**src/rtl/demux_1to3_stream.sv**
```systemverilog
// Routes one valid/ready stream to one of three single-entry output channels,
// selected per beat; illegal-select beats are dropped and counted.
module demux_1to3_stream #(
    parameter int WIDTH = 32,
    parameter int CNT_W = 8
) (
    input  logic             clk,
    input  logic             rst,
    input  logic             in_valid,
    output logic             in_ready,
    input  logic [1:0]       in_sel,
    input  logic [WIDTH-1:0] in_data,
    output logic [2:0]       out_valid,
    input  logic [2:0]       out_ready,
    output logic [WIDTH-1:0] out0_data,
    output logic [WIDTH-1:0] out1_data,
    output logic [WIDTH-1:0] out2_data,
    output logic             err_sel,
    output logic [CNT_W-1:0] drop_count
);

    typedef enum logic {EMPTY = 1'b0, FULL = 1'b1} ch_state_t;

    logic [2:0]       full;
    logic [3:0]       full_ext;
    logic [3:0]       out_ready_ext;
    logic             accept;
    logic             illegal;
    logic [WIDTH-1:0] data_arr [3];
    logic             err_sel_reg;
    logic [CNT_W-1:0] drop_count_reg;

    // Select 3 maps to the padding bit so illegal beats are always taken.
    assign full_ext      = {1'b0, full};
    assign out_ready_ext = {1'b0, out_ready};
    assign in_ready      = !rst && (in_sel == 2'd3 || !full_ext[in_sel] || out_ready_ext[in_sel]);
    assign accept        = in_valid && in_ready;
    assign illegal       = accept && (in_sel == 2'd3);

    genvar gi;
    generate
        for (gi = 0; gi < 3; gi++) begin : g_ch
            ch_state_t        state_reg, state_next;
            logic [WIDTH-1:0] data_reg;
            logic             load;

            assign load = accept && (in_sel == 2'(gi));

            always_ff @(posedge clk or posedge rst) begin
                if (rst) begin
                    state_reg <= EMPTY;
                end else begin
                    state_reg <= state_next;
                end
            end

            // A load wins over a drain so a ready consumer sees one beat per cycle.
            always_comb begin
                state_next = state_reg;
                if (load) begin
                    state_next = FULL;
                end else if (out_ready[gi] && state_reg == FULL) begin
                    state_next = EMPTY;
                end
            end

            always_comb begin
                full[gi] = (state_reg == FULL);
            end

            always_ff @(posedge clk or posedge rst) begin
                if (rst) begin
                    data_reg <= '0;
                end else if (load) begin
                    data_reg <= in_data;
                end
            end

            assign data_arr[gi] = data_reg;
        end
    endgenerate

    always_ff @(posedge clk or posedge rst) begin
        if (rst) begin
            err_sel_reg    <= 1'b0;
            drop_count_reg <= '0;
        end else begin
            err_sel_reg <= illegal;
            if (illegal && drop_count_reg != {CNT_W{1'b1}}) begin
                drop_count_reg <= drop_count_reg + 1'b1;
            end
        end
    end

    assign out_valid  = full;
    assign out0_data  = data_arr[0];
    assign out1_data  = data_arr[1];
    assign out2_data  = data_arr[2];
    assign err_sel    = err_sel_reg;
    assign drop_count = drop_count_reg;

endmodule
```
**config.mk**
```make
export PLATFORM = asap7
export DESIGN_NAME = demux_1to3_stream
export DESIGN_NICKNAME = d
export VERILOG_FILES = /design/src/rtl/demux_1to3_stream.sv
export SDC_FILE = /design/constraint.sdc
export NUM_CORES = 1
export LEC_CHECK = 0
export BUFFER_PORTS_ARGS = -buffer_cell BUFx2_ASAP7_75t_R
export CORE_UTILIZATION = 55
export CORNER = BC
export CTS_BUF_LIST = BUFx8_ASAP7_75t_R
export CTS_CLUSTER_SIZE = 24
export DETAILED_ROUTE_END_ITERATION = 8
export PLACE_DENSITY = 0.88
export SKIP_LAST_GASP = 1
export SYNTH_ARGS = -nofsm -noshare
export SYNTH_HDL_FRONTEND = slang
export SYNTH_SLANG_ARGS = --single-unit
```
**constraint.sdc**
```tcl
# times in ps, capacitances in fF
create_clock -name clk -period 400 [get_ports clk]
set_clock_uncertainty 10 [all_clocks]
set_input_delay 40 -clock clk [delete_from_list [all_inputs] [get_ports clk]]
set_output_delay 40 -clock clk [all_outputs]
set_load 0.5 [all_outputs]
```
* Word level (Yosys, flattened, before mapping)
Cells that the tools add are included.
** Storage, ports and cells
- Flip-flop bits (word level) :: 108
- Input port bits :: 40
- Output and inout port bits :: 109
** Operators by class
- Add/sub/neg operators :: 1
- Magnitude comparators :: 1
- Equal/unequal tests :: 4
- Mux-type cells :: 10
- Reductions and logical operators :: 18
** Operators by type and width (number)
- logical AND 1 bit :: 10
- adder 8 x 1 -> 8 bit (second input constant) :: 1
- 2-to-1 mux 1 bit :: 8
- != test 8 bit (second input constant) :: 1
- nonzero test 2 bit :: 3
- binary-select mux 1 bit (select 2 bit) :: 2
- equality test 2 bit (second input constant) :: 2
- < comparator 2 x 3 -> 1 bit (second input constant) :: 1
- equality test 2 x 1 -> 1 bit (second input constant) :: 1
- zero test 1 bit :: 2
- zero test 2 bit :: 1
- logical OR 1 bit :: 2

* Longest topological paths before layout
- Depth in word-level cells :: 9
- Gate-level depth with buffers :: 8

* Worst setup path before layout
No wires, ideal clock.
- Path kind :: in2reg
- From :: input port rst
- To :: register g_ch[1].data_reg[6], in the netlist out1_data[6]
- Setup time :: 14.7 ps
- Data arrival time :: 297.3 ps
- Slack :: 78.0 ps
- Cell stages on the path :: 8
- Cells stage by stage :: INVx2 AND3x1 BUFx2 NAND3x1 BUFx3 BUFx3 NAND2x1 OA21x2
** Between the ends
- Word-level cells in the longest chain between the ends :: 4
** Ends and longest elaborated chain
- start: declaration :: RTL line 8 : input logic rst,
- zero test 1 bit (no line)
- logical AND 1 bit :: RTL line 36 : assign in_ready = !rst && (in_sel == 2'd3 || !full_ext[in_sel] || out_ready_ext[in_sel]);
- logical AND 1 bit :: RTL line 37 : assign accept = in_valid && in_ready;
- logical AND 1 bit :: RTL line 47 : assign load = accept && (in_sel == 2'(gi));
- end signal: assignment :: RTL line 75 : data_reg <= in_data;
- end: declaration :: RTL line 44 : logic [WIDTH-1:0] data_reg;
No other way between the ends.
A chain may end at the register's enable or synchronous reset.

* Worst setup path in the final report
- From :: register g_ch[1].state_reg
- To :: register g_ch[0].data_reg[6], in the netlist out0_data[6]
** Between the ends
- Word-level cells in the longest chain between the ends :: 8
** Ends and longest elaborated chain
- start: declaration :: RTL line 43 : ch_state_t state_reg, state_next;
- start signal: assignment :: RTL line 53 : state_reg <= state_next;
- binary-select mux 1 bit (select 2 bit) :: RTL line 36
- 2-to-1 mux 1 bit (not written as such) :: RTL line 36
- zero test 1 bit :: RTL line 36
- logical OR 1 bit (2 in series) :: RTL line 36
- logical AND 1 bit :: RTL line 36
- logical AND 1 bit :: RTL line 37
- logical AND 1 bit :: RTL line 47
- end signal: assignment :: RTL line 75
- end: declaration :: RTL line 44
No other way between the ends. The select of a mux whose other input is x is not followed.

==> flow_metrics.tcl <==
set metrics [dict create \
    synth_most_common_cell "INVx1" \
    min_period_over_period 0.757 \
    start_kind "flip-flop" \
    crit_required_ps 418 \
    yosys_warnings 1 \
    synth_area_sq_um 70.6 \
    synth.avg_cell_area_sq_um 0.147 \
    arrival_ps 321 \
    crit_family "simple AND/OR/NAND/NOR gates" \
    grt_max_degree 101 \
    crit_path_top_delay_cell "NAND2x1" \
    seqPwrFrac 0.446 \
    synth_commonest_cells "109 x INVx1, 108 x DFFASRHQNx1, 97 x OA21x2" \
    startpoint "g_ch[1].state_reg$_DFFE_PP0P_" \
    setup-violations-final 0 \
    p_per_area_nw_per_um2 14000 \
    drv_slew 0 \
    critical_path_class "flip-flop to flip-flop" \
    clkSlewWorstSetupHoldPaths_ps 15 \
    die-area_sq_um 178 \
    synth_comb_area_leader "compound AO/OA/AOI/OAI gates" \
    cts_tree "done" \
    core_sq_um 125 \
    initial_core_util 0.565 \
    hold_path.startpoint "in_data[22]" \
    yosys-top-cells-area "DFFASRHQNx1 58%, OA21x2 14%, AO21x1 8.3%" \
    yosysTopAreaCellShare 0.580 \
    drv_cap 0 \
    nets 767 \
    num_rows 41 \
    async_flop_share 1.00 \
    synth_seq_area_share 0.580 \
    drt_iter0_markers 144 \
    die_x_microns 13.3 \
    fill_cells 605 \
    crit_buf_inv 1 \
    cts_buffer_depth 2 \
    fin_crit_ps 303 \
    root_buffer "BUFx8" \
    grt.total_usage 0.105 \
    post_cts_resized 0 \
    place_congestion 0.573 \
    viasPerCell 6.38 \
    drc 0 \
    power_switching_uw 353 \
    area_growth_syn_to_layout_pct 26.6 \
    vias 5178 \
    hold_viol 0 \
    postCtsSetupBuffers 0 \
    p_int_uw 899 \
    rsz0062_at_grt "no" \
    power_leakage_nw 40.2 \
    wl_per_cell_microns 1.84 \
    worst_pin_slew_ps 200 \
    cts_buffers 9 \
    grt_pass1_wl_mm 2.39 \
    ys_ff_latch 108 \
    ant_nets 0 \
    synth.largest_area_cell "DFFASRHQNx1" \
    postSynthCellCount 480 \
    grt_overflow_total 0 \
    synth_xor_area_frac 0.0114 \
    peakVddDrop_v 0.00877 \
    p_sw_frac 0.282 \
    io_pins 149 \
    crit_chain "OR4x1, OA211x2, NAND2x1, BUFx3, OA21x2" \
    min_path_type "input pin to flip-flop" \
    first_global_vias 4874 \
    synth_compound_area_frac 0.232 \
    status "complete, no violations" \
    r2r_start "g_ch[1].state_reg$_DFFE_PP0P_" \
    end_kind "flip-flop" \
    route.final.wire_length_mm 1.49 \
    htree_levels 3 \
    finalSetupTns_ps 0 \
    yosys.area_share.adder 0 \
    clock_latency_ps 42 \
    p_clk_frac 0.214 \
    synth-simple-area-share 0.0713 \
    antenna_cells 0 \
    cp_max_fo 27 \
    die_y_microns 13.3 \
    relSlewSlack 0.376 \
    critPathMaxStageDelay_ps 60 \
    first_pass_iters 4 \
    yosysUniqueCellTypes 21 \
    dp_hpwl_mm 1.09 \
    clkSinkCount 108 \
    comb_power_share 0.341 \
    port-buffer-count 148 \
    synth_top_flop_cell "DFFASRHQNx1" \
    fmax_ghz 3.30 \
    drive_gt1_frac 0.386 \
    fin_util 0.715 \
]
## cell usage in the layout, fill, tap and decap left out
| master | synthesis | routed |
|---|---|---|
| AND2x2 | 3 | 3 |
| AND3x1 | 3 | 3 |
| AND4x1 | 1 | 1 |
| AO21x1 | 67 | 67 |
| BUFx2 | 15 | 152 |
| BUFx3 | 15 | 6 |
| BUFx6f | 1 | 2 |
| BUFx8 | 0 | 12 |
| DFFASRHQNx1 | 108 | 108 |
| INVx1 | 109 | 110 |
| INVx2 | 2 | 2 |
| INVx4 | 0 | 1 |
| NAND2x1 | 36 | 36 |
| NAND3x1 | 2 | 1 |
| NAND3x2 | 0 | 1 |
| NOR2x1 | 3 | 3 |
| OA211x2 | 1 | 1 |
| OA21x2 | 97 | 97 |
| OAI21x1 | 4 | 4 |
| OR3x1 | 4 | 4 |
| OR4x1 | 2 | 2 |
| OR5x1 | 1 | 1 |
| TIEHIx1 | 1 | 108 |
| XNOR2x2 | 5 | 5 |
## per-layer routing
layer	GRT usage	vias up	routed length (microns)
M1	-	1871	-
M2	0.230	2753	483
M3	0.213	467	738
M4	0.0336	87	202
M5	0.0406	0	69
M6	0	0	0
M7	0	-	0
## path summary, 6_finish.rpt
check / endpoint / depth (start not counted) / slack (ps)
setup / recovery: out0_data[6]$_DFFE_PP0P_ / 5 / 97
hold / removal: out0_data[22]$_DFFE_PP0P_ / 2 / 3
setup reg to reg: out0_data[6]$_DFFE_PP0P_ / 5 / 97
hold reg to reg: drop_count[7]$_DFFE_PP0P_ / 1 / 31
max in group asynchronous: out2_data[2]$_DFFE_PP0P_ / 4 / 274
min in group asynchronous: g_ch[2].state_reg$_DFFE_PP0P_ / 3 / 6
## power by group through the flow
| stage | Clock [mW] | Sequential [mW] | Combinational (mW) |
|---|---|---|---|
| after floorplan | 0 | 0.561 | 0.283 |
| final | 0.268 | 0.558 | 0.427 |
| after global routing | 0.280 | 0.562 | 0.449 |
| after detailed placement | 0 | 0.566 | 0.426 |
| after CTS | 0.270 | 0.558 | 0.429 |
| after global placement | 0 | 0.564 | 0.420 |
## cells by family after synthesis
logic type / count (synthesis)
other: 1
buffers and inverters: 142
DFF: 108
xor gates and xnor gates: 5
AOI/OAI and AO/OA: 169
and+or+nand+nor: 55
## worst reg2reg max path: cells and delay by family (launching register included)
| kind | cells | stage delay, ps |
|---|---|---|
| buf+inv | 1 | 42 |
| simple gates | 2 | 103 |
| compound gates | 2 | 83 |
| flops | 1 | 50 |
## timing repair
| action | 4_1_cts | 5_1_grt |
|---|---|---|
| endpoints found under the hold margin | 11 | 0 |
| hold buffers | 4 | 0 |
| endpoints found under the setup margin | 0 | 0 |
## final cells by class
class / count / area (sq um) / share of cell area
repair buffers: 160 / 11.9 / 0.133
inverters: 111 / 4.88 / 0.0546
tie cells: 108 / 4.72 / 0.0529
flip-flops and latches: 108 / 40.9 / 0.458
clock buffers: 12 / 2.10 / 0.0235
multi-input cells: 229 / 22.3 / 0.250
clock inverters: 2 / 0.131 / 0.00147
well taps: 82 / 2.39 / 0.0268
## stage by stage
step                hold WS [ps]  std cells  setup WS [ps]  area, sq um  total power, mW
detailed placement          30.3        794           87.6         86.9            0.992
finish                      3.30        812           97.0         89.4             1.25
CTS                         2.67        812            102         89.4             1.26
floorplan                   25.7        587           78.0         75.3            0.843
global placement            29.3        794           93.8         86.9            0.984
global route                1.56        812           90.1         89.4             1.29
(Power assumes the default switching activity.)
